File: config.mk
export PLATFORM = asap7
export DESIGN_NAME = seg7_scan_driver_flat
export DESIGN_NICKNAME = d
export VERILOG_FILES = /design/src/rtl/seg7_scan_driver_if.sv /design/src/rtl/seg7_scan_driver.sv /design/src/flat_wrapper.sv
export SDC_FILE = /design/constraint.sdc
export NUM_CORES = 1
export LEC_CHECK = 0
export BUFFER_PORTS_ARGS = -buffer_cell BUFx4_ASAP7_75t_R
export CAP_MARGIN = 0
export CELL_PAD_IN_SITES_DETAIL_PLACEMENT = 1
export CELL_PAD_IN_SITES_GLOBAL_PLACEMENT = 1
export CORE_ASPECT_RATIO = 1.25
export CORE_UTILIZATION = 53
export CORNER = BC
export DETAILED_ROUTE_END_ITERATION = 8
export HOLD_SLACK_MARGIN = 3.0
export PLACE_DENSITY_LB_ADDON = 0.05
export SLEW_MARGIN = 20
export SYNTH_ARGS = -nofsm -noshare
export SYNTH_HDL_FRONTEND = slang
export SYNTH_SLANG_ARGS = --single-unit
File: constraint.sdc
# times in ps, capacitances in fF
create_clock -name clk -period 680 [get_ports clk]
set_input_delay 68 -clock clk [delete_from_list [all_inputs] [get_ports clk]]
set_output_delay 68 -clock clk [all_outputs]
set_load 10 [all_outputs]
File: src/rtl/seg7_scan_driver_if.sv
// Bundles the capture inputs and the scan outputs of the seven-segment driver.
// Pure wiring: no storage and no added latency.
// No backpressure: the update strobe is always accepted.
interface seg7_scan_driver_if;
  logic [15:0] value;
  logic [3:0]  dp_in;
  logic [3:0]  digit_en;
  logic        update;
  logic [1:0]  digit_sel;
  logic [6:0]  seg_n;
  logic        dp_n;
  logic        frame_done;

  // Producer of display data, consumer of the scan outputs.
  modport master (
    output value, dp_in, digit_en, update,
    input  digit_sel, seg_n, dp_n, frame_done
  );

  // The scan driver itself.
  modport slave (
    input  value, dp_in, digit_en, update,
    output digit_sel, seg_n, dp_n, frame_done
  );
endinterface

File: src/rtl/seg7_scan_driver.sv
// Time-multiplexed 4-digit seven-segment scanner with frame-aligned commit of captured data.
// Outputs registered; index and cathodes change together. New data shows from the first slot of the next frame.
// No backpressure: update is a strobe that is always accepted, last write before the wrap wins.
module seg7_scan_driver #(
  parameter int REFRESH_DIV  = 50000,
  parameter int BLANK_CYCLES = 1000
) (
  input logic           clk,
  input logic           rst_n,
  seg7_scan_driver_if.slave bus
);

  localparam int PW = (REFRESH_DIV > 1) ? $clog2(REFRESH_DIV) : 1;

  logic [PW-1:0] prescaler_q, prescaler_d;
  logic [1:0]    digit_sel_q, digit_sel_d;
  logic          frame_done_q, frame_done_d;
  logic [15:0]   stg_value_q, stg_value_d;
  logic [3:0]    stg_dp_q, stg_dp_d;
  logic [3:0]    stg_en_q, stg_en_d;
  logic          pending_q, pending_d;
  logic [15:0]   disp_value_q, disp_value_d;
  logic [3:0]    disp_dp_q, disp_dp_d;
  logic [3:0]    disp_en_q, disp_en_d;
  logic [6:0]    seg_n_q, seg_n_d;
  logic          dp_n_q, dp_n_d;

  logic          slot_end;
  logic          wrap;
  logic          in_blank;
  logic [3:0]    nibble;

  function automatic logic [6:0] hex7(input logic [3:0] n);
    case (n)
      4'h0: hex7 = 7'h40;
      4'h1: hex7 = 7'h79;
      4'h2: hex7 = 7'h24;
      4'h3: hex7 = 7'h30;
      4'h4: hex7 = 7'h19;
      4'h5: hex7 = 7'h12;
      4'h6: hex7 = 7'h02;
      4'h7: hex7 = 7'h78;
      4'h8: hex7 = 7'h00;
      4'h9: hex7 = 7'h10;
      4'hA: hex7 = 7'h08;
      4'hB: hex7 = 7'h03;
      4'hC: hex7 = 7'h46;
      4'hD: hex7 = 7'h21;
      4'hE: hex7 = 7'h06;
      default: hex7 = 7'h0E;
    endcase
  endfunction

  // Slot timing: prescaler runs per slot, digit index advances at slot end, frame wraps after digit 3.
  always_comb begin
    slot_end     = (prescaler_q == PW'(REFRESH_DIV - 1));
    wrap         = slot_end && (digit_sel_q == 2'd3);
    prescaler_d  = slot_end ? '0 : prescaler_q + PW'(1);
    digit_sel_d  = slot_end ? digit_sel_q + 2'd1 : digit_sel_q;
    frame_done_d = wrap;
  end

  // Capture into staging on update; commit to display only on the frame wrap.
  // An update landing on the wrap edge bypasses staging so it is shown in the frame that starts now.
  always_comb begin
    stg_value_d  = stg_value_q;
    stg_dp_d     = stg_dp_q;
    stg_en_d     = stg_en_q;
    pending_d    = pending_q;
    disp_value_d = disp_value_q;
    disp_dp_d    = disp_dp_q;
    disp_en_d    = disp_en_q;
    if (bus.update) begin
      stg_value_d = bus.value;
      stg_dp_d    = bus.dp_in;
      stg_en_d    = bus.digit_en;
      pending_d   = 1'b1;
    end
    if (wrap) begin
      pending_d = 1'b0;
      if (bus.update) begin
        disp_value_d = bus.value;
        disp_dp_d    = bus.dp_in;
        disp_en_d    = bus.digit_en;
      end else if (pending_q) begin
        disp_value_d = stg_value_q;
        disp_dp_d    = stg_dp_q;
        disp_en_d    = stg_en_q;
      end
    end
  end

  // Ghost-suppression window at the start of each slot; absent entirely when BLANK_CYCLES is 0.
  if (BLANK_CYCLES == 0) begin : g_no_blank
    assign in_blank = 1'b0;
  end else begin : g_blank
    assign in_blank = (prescaler_d < PW'(BLANK_CYCLES));
  end

  // Cathodes are computed from next-state index/prescaler/display so they register in lockstep with digit_sel.
  always_comb begin
    case (digit_sel_d)
      2'd0:    nibble = disp_value_d[3:0];
      2'd1:    nibble = disp_value_d[7:4];
      2'd2:    nibble = disp_value_d[11:8];
      default: nibble = disp_value_d[15:12];
    endcase
    seg_n_d = 7'h7F;
    dp_n_d  = 1'b1;
    if (!in_blank && disp_en_d[digit_sel_d]) begin
      seg_n_d = hex7(nibble);
      dp_n_d  = ~disp_dp_d[digit_sel_d];
    end
  end

  // State and output registers, all cleared asynchronously.
  always_ff @(posedge clk or negedge rst_n) begin
    if (!rst_n) begin
      prescaler_q  <= '0;
      digit_sel_q  <= 2'd0;
      frame_done_q <= 1'b0;
      stg_value_q  <= 16'h0;
      stg_dp_q     <= 4'h0;
      stg_en_q     <= 4'h0;
      pending_q    <= 1'b0;
      disp_value_q <= 16'h0;
      disp_dp_q    <= 4'h0;
      disp_en_q    <= 4'h0;
      seg_n_q      <= 7'h7F;
      dp_n_q       <= 1'b1;
    end else begin
      prescaler_q  <= prescaler_d;
      digit_sel_q  <= digit_sel_d;
      frame_done_q <= frame_done_d;
      stg_value_q  <= stg_value_d;
      stg_dp_q     <= stg_dp_d;
      stg_en_q     <= stg_en_d;
      pending_q    <= pending_d;
      disp_value_q <= disp_value_d;
      disp_dp_q    <= disp_dp_d;
      disp_en_q    <= disp_en_d;
      seg_n_q      <= seg_n_d;
      dp_n_q       <= dp_n_d;
    end
  end

  assign bus.digit_sel  = digit_sel_q;
  assign bus.seg_n      = seg_n_q;
  assign bus.dp_n       = dp_n_q;
  assign bus.frame_done = frame_done_q;

endmodule

File: src/flat_wrapper.sv
// flat-port wrapper written by rule: the top's interface ports become plain ports
module seg7_scan_driver_flat 
#(
  parameter int REFRESH_DIV  = 50000,
  parameter int BLANK_CYCLES = 1000
)
  (clk, rst_n, bus_value, bus_dp_in, bus_digit_en, bus_update, bus_digit_sel, bus_seg_n, bus_dp_n, bus_frame_done);
  seg7_scan_driver_if bus_i ();
  input logic clk;
  input logic rst_n;
  input wire logic [$bits(bus_i.value)-1:0] bus_value;
  input wire logic [$bits(bus_i.dp_in)-1:0] bus_dp_in;
  input wire logic [$bits(bus_i.digit_en)-1:0] bus_digit_en;
  input wire logic [$bits(bus_i.update)-1:0] bus_update;
  output wire logic [$bits(bus_i.digit_sel)-1:0] bus_digit_sel;
  output wire logic [$bits(bus_i.seg_n)-1:0] bus_seg_n;
  output wire logic [$bits(bus_i.dp_n)-1:0] bus_dp_n;
  output wire logic [$bits(bus_i.frame_done)-1:0] bus_frame_done;
  assign bus_i.value = bus_value;
  assign bus_i.dp_in = bus_dp_in;
  assign bus_i.digit_en = bus_digit_en;
  assign bus_i.update = bus_update;
  assign bus_digit_sel = bus_i.digit_sel;
  assign bus_seg_n = bus_i.seg_n;
  assign bus_dp_n = bus_i.dp_n;
  assign bus_frame_done = bus_i.frame_done;
  seg7_scan_driver #(.REFRESH_DIV(REFRESH_DIV), .BLANK_CYCLES(BLANK_CYCLES)) u_core (.clk(clk), .rst_n(rst_n), .bus(bus_i));
endmodule
File: asap7_excerpts/config.mk
# Some lines of asap7/config.mk
# The design's config.mk overrides what is set with ?=.
export DONT_USE_CELLS          = *x1p*_ASAP7* *xp*_ASAP7*
export DONT_USE_CELLS          += SDF* ICG*
export MIN_ROUTING_LAYER       ?= M2
export MIN_CLK_ROUTING_LAYER   ?= M4
export MAX_ROUTING_LAYER       ?= M7
File: asap7_excerpts/tech.lef
# Some lines of asap7/lef/asap7_tech_1x_201209.lef
LAYER M2
  TYPE ROUTING ;
  DIRECTION HORIZONTAL ;
  WIDTH 0.018 ;
  PITCH 0.045 0.036 ;
END M2
LAYER M3
  TYPE ROUTING ;
  DIRECTION VERTICAL ;
  PITCH 0.036 ;
  WIDTH 0.018 ;
END M3
LAYER M4
  TYPE ROUTING ;
  DIRECTION HORIZONTAL ;
  PITCH 0.048 ;
  WIDTH 0.024 ;
END M4
LAYER M5
  TYPE ROUTING ;
  DIRECTION VERTICAL ;
  PITCH 0.048 ;
  WIDTH 0.024 ;
END M5
LAYER M6
  TYPE ROUTING ;
  DIRECTION HORIZONTAL ;
  PITCH 0.064 ;
  WIDTH 0.032 ;
END M6
LAYER M7
  TYPE ROUTING ;
  DIRECTION VERTICAL ;
  PITCH 0.064 ;
  WIDTH 0.032 ;
  TYPE ROUTING ;
  DIRECTION VERTICAL ;
END M7
# Some lines of asap7/lef/asap7sc7p5t_28_R_1x_220121a.lef
SITE asap7sc7p5t
  CLASS CORE ;
  SIZE 0.054 BY 0.270 ;
END asap7sc7p5t
File: asap7_excerpts/setRC.tcl
# Some lines of asap7/setRC.tcl
# kohm/um and fF/um, for estimates until the routed wires are extracted.
set_layer_rc -layer M2 -resistance 4.62311E-02 -capacitance 1.84542E-01
set_layer_rc -layer M3 -resistance 3.63251E-02 -capacitance 1.53955E-01
set_layer_rc -layer M4 -resistance 2.03083E-02 -capacitance 1.89434E-01
set_layer_rc -layer M5 -resistance 1.93005E-02 -capacitance 1.71593E-01
set_layer_rc -layer M6 -resistance 1.18619E-02 -capacitance 1.76146E-01
set_layer_rc -layer M7 -resistance 1.25311E-02 -capacitance 1.47030E-01
set_wire_rc -signal -resistance 3.23151E-02 -capacitance 1.73323E-01
set_wire_rc -clock -resistance 5.13971E-02 -capacitance 1.44549E-01
File: asap7_excerpts/cells.lib
/* An excerpt, not the whole library; the values are those that the flow read. Cells: for some kinds
   of gate, the type with the most instances after synthesis. It also covers part of the worst setup
   path after layout. Delay tables are given for some arcs of that path, cut to the rows and columns
   near its slews and loads. Of an arc's conditions, only those that set its delay on the path are
   kept. The other tables are samples, cut to their first index points. Units and nominal
   conditions, the same in each file, are given once. Everything else is left out. */
/* asap7/lib/NLDM/asap7sc7p5t_AO_RVT_FF_nldm_211120.lib.gz */
library (asap7sc7p5t_AO_RVT_FF_nldm_211120) {
  delay_model : table_lookup;
  capacitive_load_unit (1,ff);
  leakage_power_unit : "1pW";
  time_unit : "1ps";
  voltage_unit : "1V";
  input_threshold_pct_fall : 50;
  input_threshold_pct_rise : 50;
  nom_temperature : 0;
  nom_voltage : 0.77;
  output_threshold_pct_fall : 50;
  output_threshold_pct_rise : 50;
  slew_lower_threshold_pct_fall : 10;
  slew_lower_threshold_pct_rise : 10;
  slew_upper_threshold_pct_fall : 90;
  slew_upper_threshold_pct_rise : 90;
  operating_conditions (PVT_0P77V_0C) {
    process : 1;
    temperature : 0;
    voltage : 0.77;
  }
  lu_table_template (delay_template_7x7_x1) {
    variable_1 : input_net_transition;
    variable_2 : total_output_net_capacitance;
  }
  cell (AO21x1_ASAP7_75t_R) {
    area : 0.08748;
    leakage_power () {
      value : 82.0151;
    }
    pin (Y) {
      direction : output;
      function : "(A1 * A2) + (B)";
      max_capacitance : 46.08;
    }
    pin (A1) {
      direction : input;
      capacitance : 0.620008;
      rise_capacitance : 0.620008;
      fall_capacitance : 0.611597;
    }
    pin (A2) {
      direction : input;
      capacitance : 0.634173;
      rise_capacitance : 0.634173;
      fall_capacitance : 0.634001;
    }
    pin (B) {
      direction : input;
      capacitance : 0.634463;
      rise_capacitance : 0.626818;
      fall_capacitance : 0.634463;
    }
  }
  cell (AO32x1_ASAP7_75t_R) {
    area : 0.11664;
    pin (Y) {
      direction : output;
      function : "(A1 * A2 * A3) + (B1 * B2)";
      max_capacitance : 46.08;
      timing () {
        related_pin : "A1";
        timing_sense : positive_unate;
        timing_type : combinational;
        when : "(A2 * A3 * !B1 * !B2)";
        cell_rise (delay_template_7x7_x1) {
          index_1 ("40, 80");
          index_2 ("0.72, 1.44, 2.88");
          values ( \
            "24.3359, 26.8933, 31.3273", \
            "29.2527, 31.8132, 36.2383" \
          );
        }
      }
    }
    pin (A1) {
      direction : input;
      capacitance : 0.555933;
      rise_capacitance : 0.551033;
      fall_capacitance : 0.555933;
    }
    pin (A2) {
      direction : input;
      capacitance : 0.469737;
      rise_capacitance : 0.469737;
      fall_capacitance : 0.466388;
    }
    pin (A3) {
      direction : input;
      capacitance : 0.517448;
      rise_capacitance : 0.517448;
      fall_capacitance : 0.513832;
    }
    pin (B1) {
      direction : input;
      capacitance : 0.485909;
      rise_capacitance : 0.485159;
      fall_capacitance : 0.485909;
    }
    pin (B2) {
      direction : input;
      capacitance : 0.443089;
      rise_capacitance : 0.443089;
      fall_capacitance : 0.437955;
    }
  }
  cell (AOI221x1_ASAP7_75t_R) {
    area : 0.20412;
    pin (Y) {
      direction : output;
      function : "(!A1 * !B1 * !C) + (!A1 * !B2 * !C) + (!A2 * !B1 * !C) + (!A2 * !B2 * !C)";
      max_capacitance : 46.08;
      timing () {
        related_pin : "C";
        timing_sense : negative_unate;
        timing_type : combinational;
        when : "(A1 * !A2 * B1 * !B2)";
        cell_fall (delay_template_7x7_x1) {
          index_1 ("10, 20");
          index_2 ("1.44, 2.88, 5.76");
          values ( \
            "11.9949, 17.3485, 27.5456", \
            "15.0718, 20.4388, 30.5601" \
          );
        }
      }
    }
    pin (A1) {
      direction : input;
      capacitance : 0.975663;
      rise_capacitance : 0.958602;
      fall_capacitance : 0.975663;
    }
    pin (A2) {
      direction : input;
      capacitance : 0.929709;
      rise_capacitance : 0.919729;
      fall_capacitance : 0.929709;
    }
    pin (B1) {
      direction : input;
      capacitance : 0.978058;
      rise_capacitance : 0.962469;
      fall_capacitance : 0.978058;
    }
    pin (B2) {
      direction : input;
      capacitance : 0.937198;
      rise_capacitance : 0.927948;
      fall_capacitance : 0.937198;
    }
    pin (C) {
      direction : input;
      capacitance : 0.953341;
      rise_capacitance : 0.953341;
      fall_capacitance : 0.952166;
    }
  }
}
/* asap7/lib/NLDM/asap7sc7p5t_INVBUF_RVT_FF_nldm_220122.lib.gz */
library (asap7sc7p5t_INVBUF_RVT_FF_nldm_211120) {
  lu_table_template (delay_template_7x7_x1) {
    variable_1 : input_net_transition;
    variable_2 : total_output_net_capacitance;
  }
  cell (INVx1_ASAP7_75t_R) {
    area : 0.04374;
    leakage_power () {
      value : 32.6162;
    }
    pin (Y) {
      direction : output;
      function : "!A";
      max_capacitance : 46.08;
      timing () {
        related_pin : "A";
        timing_sense : negative_unate;
        timing_type : combinational;
        cell_rise (delay_template_7x7_x1) {
          index_1 ("40, 80");
          index_2 ("5.76, 11.52");
          values ( \
            "30.6086, 45.8807", \
            "41.2033, 59.6935" \
          );
        }
      }
    }
    pin (A) {
      direction : input;
      capacitance : 0.683716;
      rise_capacitance : 0.683678;
      fall_capacitance : 0.683716;
    }
  }
}
/* asap7/lib/NLDM/asap7sc7p5t_OA_RVT_FF_nldm_211120.lib.gz */
library (asap7sc7p5t_OA_RVT_FF_nldm_211120) {
  lu_table_template (delay_template_7x7_x1) {
    variable_1 : input_net_transition;
    variable_2 : total_output_net_capacitance;
  }
  cell (OA211x2_ASAP7_75t_R) {
    area : 0.11664;
    pin (Y) {
      direction : output;
      function : "(A1 * B * C) + (A2 * B * C)";
      max_capacitance : 92.16;
      timing () {
        related_pin : "A2";
        timing_sense : positive_unate;
        timing_type : combinational;
        cell_rise (delay_template_7x7_x1) {
          index_1 ("10, 20");
          index_2 ("1.44, 2.88");
          values ( \
            "20.1129, 22.9737", \
            "22.9453, 25.7867" \
          );
        }
      }
    }
    pin (A1) {
      direction : input;
      capacitance : 0.541166;
      rise_capacitance : 0.536639;
      fall_capacitance : 0.541166;
    }
    pin (A2) {
      direction : input;
      capacitance : 0.570419;
      rise_capacitance : 0.570067;
      fall_capacitance : 0.570419;
    }
    pin (B) {
      direction : input;
      capacitance : 0.437017;
      rise_capacitance : 0.437017;
      fall_capacitance : 0.430291;
    }
    pin (C) {
      direction : input;
      capacitance : 0.447261;
      rise_capacitance : 0.447261;
      fall_capacitance : 0.439142;
    }
  }
  cell (OAI21x1_ASAP7_75t_R) {
    area : 0.11664;
    pin (Y) {
      direction : output;
      function : "(!A1 * !A2) + (!B)";
      max_capacitance : 46.08;
      timing () {
        related_pin : "A2";
        timing_sense : negative_unate;
        timing_type : combinational;
        cell_rise (delay_template_7x7_x1) {
          index_1 ("10, 20");
          index_2 ("0.72, 1.44");
          values ( \
            "8.79694, 10.7015", \
            "10.6223, 12.7978" \
          );
        }
      }
    }
    pin (A1) {
      direction : input;
      capacitance : 1.23921;
      rise_capacitance : 1.23921;
      fall_capacitance : 1.22492;
    }
    pin (A2) {
      direction : input;
      capacitance : 1.07892;
      rise_capacitance : 1.07761;
      fall_capacitance : 1.07892;
    }
    pin (B) {
      direction : input;
      capacitance : 1.37889;
      rise_capacitance : 1.37827;
      fall_capacitance : 1.37889;
    }
  }
}
/* asap7/lib/NLDM/asap7sc7p5t_SIMPLE_RVT_FF_nldm_211120.lib.gz */
library (asap7sc7p5t_SIMPLE_RVT_FF_nldm_250407) {
  lu_table_template (delay_template_7x7) {
    variable_1 : input_net_transition;
    variable_2 : total_output_net_capacitance;
  }
  power_lut_template (power_template_7x7) {
    variable_1 : input_transition_time;
    variable_2 : total_output_net_capacitance;
  }
  cell (NAND2x1_ASAP7_75t_R) {
    area : 0.08748;
    cell_leakage_power : 73.0228;
    leakage_power () {
      value : 73.0228;
    }
    pin (Y) {
      direction : output;
      function : "(!A) + (!B)";
      max_capacitance : 46.08;
      internal_power () {
        related_pin : "B";
        rise_power (power_template_7x7) {
          index_1 ("5, 10");
          index_2 ("0.72, 1.44");
          values ( \
            "0.258992, 0.283162", \
            "0.236216, 0.257186" \
          );
        }
      }
    }
    pin (A) {
      direction : input;
      capacitance : 1.07898;
      rise_capacitance : 1.07898;
      fall_capacitance : 1.04531;
    }
    pin (B) {
      direction : input;
      capacitance : 1.08055;
      rise_capacitance : 1.07894;
      fall_capacitance : 1.08055;
    }
  }
  cell (OR3x1_ASAP7_75t_R) {
    area : 0.08748;
    pin (Y) {
      direction : output;
      function : "(A) + (B) + (C)";
      max_capacitance : 46.08;
      timing () {
        related_pin : "A";
        timing_sense : positive_unate;
        timing_type : combinational;
        cell_fall (delay_template_7x7) {
          index_1 ("20, 40, 80");
          index_2 ("2.88, 5.76, 11.52");
          values ( \
            "28.8915, 36.2849, 49.9621", \
            "33.542, 41.0852, 54.8386", \
            "40.2492, 47.8224, 61.7935" \
          );
        }
      }
    }
    pin (A) {
      direction : input;
      capacitance : 0.653695;
      rise_capacitance : 0.653695;
      fall_capacitance : 0.652467;
    }
    pin (B) {
      direction : input;
      capacitance : 0.613187;
      rise_capacitance : 0.60146;
      fall_capacitance : 0.613187;
    }
    pin (C) {
      direction : input;
      capacitance : 0.646268;
      rise_capacitance : 0.633163;
      fall_capacitance : 0.646268;
    }
  }
}
/* asap7/lib/NLDM/asap7sc7p5t_SEQ_RVT_FF_nldm_220123.lib */
library (asap7sc7p5t_SEQ_RVT_FF_nldm_220123) {
  lu_table_template (delay_template_7x7) {
    variable_1 : input_net_transition;
    variable_2 : total_output_net_capacitance;
  }
  power_lut_template (passive_power_template_7x1) {
    variable_1 : input_transition_time;
  }
  cell (DFFASRHQNx1_ASAP7_75t_R) {
    area : 0.37908;
    leakage_power () {
      value : 190.671;
    }
    pin (QN) {
      direction : output;
      function : "IQN";
      max_capacitance : 46.08;
      timing () {
        related_pin : "CLK";
        timing_sense : non_unate;
        timing_type : rising_edge;
        cell_fall (delay_template_7x7) {
          index_1 ("5, 10, 20");
          index_2 ("2.88, 5.76");
          values ( \
            "46.7566, 56.3899", \
            "48.2945, 57.9249", \
            "51.0991, 60.73" \
          );
        }
      }
    }
    pin (CLK) {
      direction : input;
      capacitance : 0.503152;
      rise_capacitance : 0.503152;
      fall_capacitance : 0.502958;
      internal_power () {
        when : "(!D * !RESETN * !SETN * !QN)";
        rise_power (passive_power_template_7x1) {
          index_1 ("5, 10");
          values ( \
            "0.3345, 0.32966" \
          );
        }
      }
    }
    pin (D) {
      direction : input;
      capacitance : 0.623429;
      rise_capacitance : 0.623429;
      fall_capacitance : 0.620511;
    }
    pin (RESETN) {
      direction : input;
      capacitance : 0.802909;
      rise_capacitance : 0.802909;
      fall_capacitance : 0.800303;
    }
    pin (SETN) {
      direction : input;
      capacitance : 1.16446;
      rise_capacitance : 1.16211;
      fall_capacitance : 1.16446;
    }
    ff (IQN,IQNN) {
      clear : "!SETN";
      clocked_on : "CLK";
      next_state : "!D";
      preset : "!RESETN";
    }
  }
}
Word level (Yosys, flattened, before mapping)
Memories as Yosys holds them, arrays and structs flattened.
Cells that the tools add are included.
{"block": "classes", "add_sub_neg": 2, "magnitude_cmp": 2, "eq_ne": 4, "n_mux": 20, "bitwise_logic": 1, "n_reduce_logical": 5}
{"op": "$mux 16", "count": 4}
{"op": "$mux 4", "count": 6}
{"op": "$add 16x1->16 const B", "count": 1}
{"op": "$eq 16x16->1 const B", "count": 1}
{"op": "$lt 16x10->1 const B", "count": 1}
{"op": "$pmux 4 s3", "count": 1}
{"op": "$mux 7", "count": 1}
{"op": "$mux 1", "count": 5}
{"op": "$bmux 1 s2", "count": 2}
{"op": "$eq 2x2->1 const B", "count": 2}
{"op": "$lt 2x3->1 const B", "count": 1}
{"op": "$add 2x1->2 const B", "count": 1}
{"op": "$eq 2x1->1 const B", "count": 1}
{"op": "$logic_and 1x1->1", "count": 2}
{"op": "$logic_not 2->1", "count": 1}
{"op": "$mux 2", "count": 1}
{"op": "$reduce_bool 2->1", "count": 1}
{"op": "$logic_not 1->1", "count": 1}
{"op": "$not 1->1", "count": 1}
{"block": "word_totals", "register_bits": 76, "romBits": 112, "inputBits": 27, "output_inout_bits": 11, "memories": 1}
{"name": "(no name shown)", "words": 16, "word_bits": 7, "read_ports": 1, "rd_clocked_by_memory_dff": 0, "wr": 0, "line_no": "seg7_scan_driver.sv:34", "rtl": "case (n)"}

Depth between registers and ports, before layout
{"block": "depth", "depth_word": 7, "mapped_depth": 13, "mapped_depth_nobuf": 10}

Least setup slack after synthesis
No wires, ideal clock.
{"block": "synth_path", "path_kind": "flip-flop to flip-flop", "start": "register u_core.prescaler_q[0]", "end": "register u_core.seg_n_q[3] (netlist: u_core.bus.seg_n[3])", "setup_ps": 15.3, "t_arrival_ps": 324.3, "required_ps": 664.7, "path_slack_ps": 340.4, "stages_incl_launch_ff": 12, "n_path_buf": 2, "cell_sequence": "DFFASRHQNx1 OR4x1 OR5x1 OR3x1 BUFx6f AO221x1 OA211x2 AO221x1 BUFx6f OR3x1 OA211x2 OAI21x1"}
{"block": "synth_between", "elab_chain_cells": 7, "word_cells_on_any_way": 18}
{"element": "start: declaration", "line_no": "seg7_scan_driver.sv:15", "rtl": "logic [PW-1:0] prescaler_q, prescaler_d;"}
{"element": "start signal: assignment", "line_no": "seg7_scan_driver.sv:132", "rtl": "prescaler_q <= prescaler_d;"}
{"element": "parallel branches: the longest is 6 deep, another holds $add 16x1->16"}
{"element": "$mux 7 (*)", "line_no": "seg7_scan_driver.sv:110", "rtl": "if (!in_blank && disp_en_d[digit_sel_d]) begin"}
{"element": "net u_core.seg_n_d[3]", "line_no": "seg7_scan_driver.sv:25", "rtl": "logic [6:0] seg_n_q, seg_n_d;"}
{"element": "end signal: assignment", "line_no": "seg7_scan_driver.sv:142", "rtl": "seg_n_q <= seg_n_d;"}
{"element": "end: declaration", "line_no": "seg7_scan_driver.sv:25"}
Mark *: on every way through the listed nets, which the timed path passes. The select of a mux whose other input is x is not followed.
A chain may end at the register's enable or synchronous reset.

Worst setup path in the final report
Same ends and word-level chain as after synthesis.

The excerpt's cells in the synthesized netlist
{"cell": "DFFASRHQNx1", "count": 76, "total_area_um2": 28.810}
{"cell": "INVx1", "count": 48, "total_area_um2": 2.100}
{"cell": "NAND2x1", "count": 34, "total_area_um2": 2.974}
{"cell": "AO21x1", "count": 24, "total_area_um2": 2.100}
{"cell": "OAI21x1", "count": 19, "total_area_um2": 2.216}
{"cell": "OR3x1", "count": 13, "total_area_um2": 1.137}
{"cell": "OA211x2", "count": 9, "total_area_um2": 1.050}
{"cell": "AO32x1", "count": 8, "total_area_um2": 0.933}
{"cell": "AOI221x1", "count": 2, "total_area_um2": 0.408}
{"cell": "types not in the excerpt (30)", "count": 171, "total_area_um2": 18.910}
{"cell": "total", "count": 404, "total_area_um2": 60.638}

Worst setup path after layout, arc by arc
Extracted parasitics: loads include the wires, and delays are computed at the effective capacitance, not at the whole load.
{"block": "layout_launch", "path_kind": "flip-flop to flip-flop", "launch_clock_arrival_ps": 47.2}
{"cell": "DFFASRHQNx1", "pins": "CLK -> QN", "edges": "rise -> fall", "input_wire_delay_ps": 0.0, "in_slew_ps": 17.6, "load_fF": 4.56, "cell_delay_ps": 55.8}
{"cell": "OR4x1", "pins": "D -> Y", "edges": "fall -> fall", "input_wire_delay_ps": 0.3, "in_slew_ps": 37.0, "load_fF": 5.15, "cell_delay_ps": 43.5}
{"cell": "OR5x1", "pins": "E -> Y", "edges": "fall -> fall", "input_wire_delay_ps": 0.4, "in_slew_ps": 33.4, "load_fF": 13.00, "cell_delay_ps": 68.4}
{"cell": "OR3x1", "pins": "A -> Y", "edges": "fall -> fall", "input_wire_delay_ps": 3.3, "in_slew_ps": 76.9, "load_fF": 8.70, "cell_delay_ps": 53.6}
{"cell": "INVx1", "pins": "A -> Y", "edges": "fall -> rise", "input_wire_delay_ps": 1.6, "in_slew_ps": 51.1, "load_fF": 11.33, "cell_delay_ps": 48.4}
{"cell": "AO32x1", "pins": "A1 -> Y", "edges": "rise -> rise", "input_wire_delay_ps": 1.7, "in_slew_ps": 77.4, "load_fF": 1.44, "cell_delay_ps": 31.5}
{"cell": "OA211x2", "pins": "A2 -> Y", "edges": "rise -> rise", "input_wire_delay_ps": 0.1, "in_slew_ps": 15.7, "load_fF": 1.75, "cell_delay_ps": 22.3}
{"cell": "AOI221x1", "pins": "C -> Y", "edges": "rise -> fall", "input_wire_delay_ps": 0.1, "in_slew_ps": 12.8, "load_fF": 4.70, "cell_delay_ps": 24.5}
{"cell": "OR3x1", "pins": "C -> Y", "edges": "fall -> fall", "input_wire_delay_ps": 0.2, "in_slew_ps": 56.1, "load_fF": 1.97, "cell_delay_ps": 30.7}
{"cell": "OA211x2", "pins": "B -> Y", "edges": "fall -> fall", "input_wire_delay_ps": 0.3, "in_slew_ps": 16.0, "load_fF": 1.14, "cell_delay_ps": 28.4}
{"cell": "OAI21x1", "pins": "A2 -> Y", "edges": "fall -> rise", "input_wire_delay_ps": 0.1, "in_slew_ps": 10.5, "load_fF": 0.67, "cell_delay_ps": 8.7}
{"block": "layout_capture", "t_arrival_ps": 471.2, "required_ps": 713.3, "path_slack_ps": 242.1}

==> results by group <==
Yosys
  – Post-Synthesis Cells: 404
  – Synth Warn #: 1
  – Most used DFF post-synth: DFFASRHQNx1
  – Synth Register Bits: 76
  – Post-Syn Area: 60.6 µm²
  – Sequential fraction of the synthesis area: 0.475
  – FFs w/ async S/R, synth: 1.00
  – Syn_area_per_cell: 0.150 µm²
  – Yosys cell types: 39

Outcome
  – Status: finished, final reports clean

Job
  – Max Cap Viol: 0

Clock tree
  – CTS tree: done
  – Maximum root-to-sink buffer count: 2
  – Clock slew at reported path FFs: roughly 18 ps
  – Post-CTS setup buffers: 0
  – Clk Latency, worst-skew pair: roughly 47 ps
  – Clock root buffer: BUFx4
  – Post-cts resize count: 0
  – CTS hold repair buffers: 0
  – H-tree Lvls: 3
  – Sink Count: between 70 and 80
  – CTS buffer count: 9

GRT
  – GRT Util Overall: 0.0985
  – Pin count of the biggest net entering global routing: 77
  – First-pass GRT wire length: between 2000 and 2500 µm
  – Total congestion overflow: 0
  – Vias in the first global route: 4064

Critical path
  – Critical Path Start: u_core.prescaler_q[0]$_DFF_PN0_
  – Worst-path fanout max: 14
  – R2R Setup Slk: 242 ps
  – Critical-path top delay cell: OR5x1
  – Crit path DAT: 471 ps
  – Worst EP required: 713 ps
  – Setup crit end: u_core.bus.seg_n[3]$_DFF_PN1_
  – Levels on crit path: 10
  – R2R Path Start: u_core.prescaler_q[0]$_DFF_PN0_
  – Crit path launch type: flop
  – Crit-path cells: OR4x1 > OR5x1 > OR3x1 > INVx1 > AO32x1 > OA211x2 > AOI221x1 > OR3x1 > OA211x2 > OAI21x1
  – CP max stage delay: between 60 and 70 ps
  – Critical path's top delay family: simple AND/OR/NAND/NOR gates
  – Crit path kind: reg2reg
  – Buf+Inv Stages, Crit Path: 1
  – R2r endpoint: u_core.bus.seg_n[3]$_DFF_PN1_
  – Reg2Reg Depth: 10
  – Worst setup EP type: flop

Die
  – Die Width: 11.6 µm
  – DIE HEIGHT: 14.0 µm
  – Core area: 110 µm²
  – Starting Density: 0.550
  – Die ar.: between 150 and 200 µm²
  – Placement Rows: 43
  – Ports: 38

Placement
  – Area after DPL: 68.0 µm²
  – Post-Place Worst Slack: 228 ps
  – Gp weighted congestion: 0.557
  – Port Buf Inserts: 37
  – DP HPWL: about 910 µm
  – Placed Cells: 576

Pwr
  – VDD IR-drop max: 1.73 mV
  – Power Density: 4100 mW/mm²
  – Leak: 35.2 nW

Timing
  – Max Freq: 2.28 GHz
  – # setup viols final: 0
  – Final period utilization: 0.644
  – Setup_tns: 0 ps
  – RSZ-0062 raised after global routing: no
  – Relative slew slack: 0.480
  – Min Hold Slack: about 37 ps
  – Clock period minus worst slack: 438 ps
  – PnR worst setup slack: 242 ps
  – Slew Viols, Final: 0
  – Count of final hold-check violations: 0
  – Slew @ Worst Pin: 167 ps
  – Clock Skew: about 3.2 ps

Detailed routing
  – DRT Wirelength: about 1300 µm
  – Post-DR wirelength/cell: 2.14 µm
  – Initial DRT Pass Iterations: 3
  – M2 wire length: 426 µm
  – Initial DRC count: 102
  – Vias: approximately 4200
  – Final ANT Viol Nets: 0
  – M3 wire len: 724 µm
  – DR vias/cell: 7.09
  – Wire length on M4: 83 µm
  – Top Layer Used: M5
  – Drt drc: 0

Finish
  – Layout Cells excl Fill: 592
  – Fraction of layout cells with a size suffix above 1: 0.243
  – Nets: 528
  – Antenna diodes: 0
  – Fillers: 814
  – Most frequent cells in the layout: DFFASRHQNx1, TIEHIx1, INVx1
  – Area grow syn2layout: 15.4%
  – Final instance area: 70.0 µm²

Hold path
  – Worst Hold Class: in2reg
==> through the flow <==
| stage | power (mW) | utilization |
|---|---|---|
| after floorplan | 0.152 | - |
| after global placement | 0.163 | 0.616 |
| after detailed placement | 0.163 | 0.616 |
| after CTS | 0.288 | 0.634 |
| after global routing | 0.294 | 0.634 |
| final | 0.287 | 0.634 |
==> power breakdown <==
group | internal (mW) | switching (mW)
clock network | 0.0679 | 0.0587
registers | 0.126 | 0.00341
logic | 0.0120 | 0.0187
==> state kept, by name, summed over array words and instances (netlist names), 2 cells and up <==
register and flops:
u_core.bus.digit_sel 2, u_core.disp_dp_q 4, u_core.disp_en_q 4, u_core.bus.seg_n 7
u_core.stg_value_q 16, u_core.disp_value_q 16, u_core.prescaler_q 16, u_core.stg_dp_q 4
u_core.stg_en_q 4
==> synthesized netlist by cell type (5+ instances only) <==
master / number / area share
AO22x1: 10 / 0.022
NOR2x1: 21 / 0.030
AO32x1: 8 / 0.015
OA21x2: 12 / 0.020
OR5x1: 10 / 0.019
XNOR2x2: 7 / 0.019
AO21x1: 24 / 0.035
INVx1: 48 / 0.035
OR3x1: 13 / 0.019
OA211x2: 9 / 0.017
XOR2x2: 5 / 0.013
DFFASRHQNx1: 76 / 0.48
OR2x2: 11 / 0.016
OR4x1: 5 / 0.0084
NAND2x1: 34 / 0.049
AND2x2: 17 / 0.025
AND3x1: 10 / 0.014
OAI21x1: 19 / 0.037
AO221x1: 7 / 0.017
BUFx2: 18 / 0.022
==> area by class of cell <==
cell class              count  area [µm²]  area share
flip-flops and latches     76        28.8       0.412
repair buffers             37        3.78      0.0540
tie cells                  76        3.32      0.0475
multi-input cells         253        27.5       0.393
clock buffers              14        1.81      0.0258
well taps                  86        2.51      0.0358
inverters                  48        2.10      0.0300
clock inverters             2       0.160     0.00229
==> metal layers <==
metal,vias up,global-route usage
M7,-,0
M6,0,0
M5,0,0.0323
M4,33,0.0175
M3,238,0.225
M2,2405,0.202
M1,1521,-
==> worst min-delay path by stage <==
stage                                             startpoint                                  to  slack (ps)  cells after the start
final                                          bus_value[10]  u_core.stg_value_q[10]$_DFFE_PN0P_          37                      2
after global routing                           bus_value[10]  u_core.stg_value_q[10]$_DFFE_PN0P_          34                      2
after CTS                                      bus_value[10]  u_core.stg_value_q[10]$_DFFE_PN0P_          36                      2
after detailed placement  u_core.stg_value_q[12]$_DFFE_PN0P_  u_core.stg_value_q[12]$_DFFE_PN0P_          37                      1
after global placement        u_core.stg_en_q[1]$_DFFE_PN0P_      u_core.stg_en_q[1]$_DFFE_PN0P_          36                      1
after floorplan               u_core.stg_dp_q[0]$_DFFE_PN0P_      u_core.stg_dp_q[0]$_DFFE_PN0P_          35                      1
==> cell families after synthesis <==
| group | share of synthesized area |
|---|---|
| AND/OR/NAND/NOR | 0.200 |
| AO/OA/AOI/OAI | 0.219 |
| flip-flops | 0.475 |
| buffers and inverters | 0.0712 |
| XOR/XNOR | 0.0317 |
| adder cells (fa/ha/maj) | 0.00216 |
| other | 0.000721 |
Power figures use the tool's default switching activity.
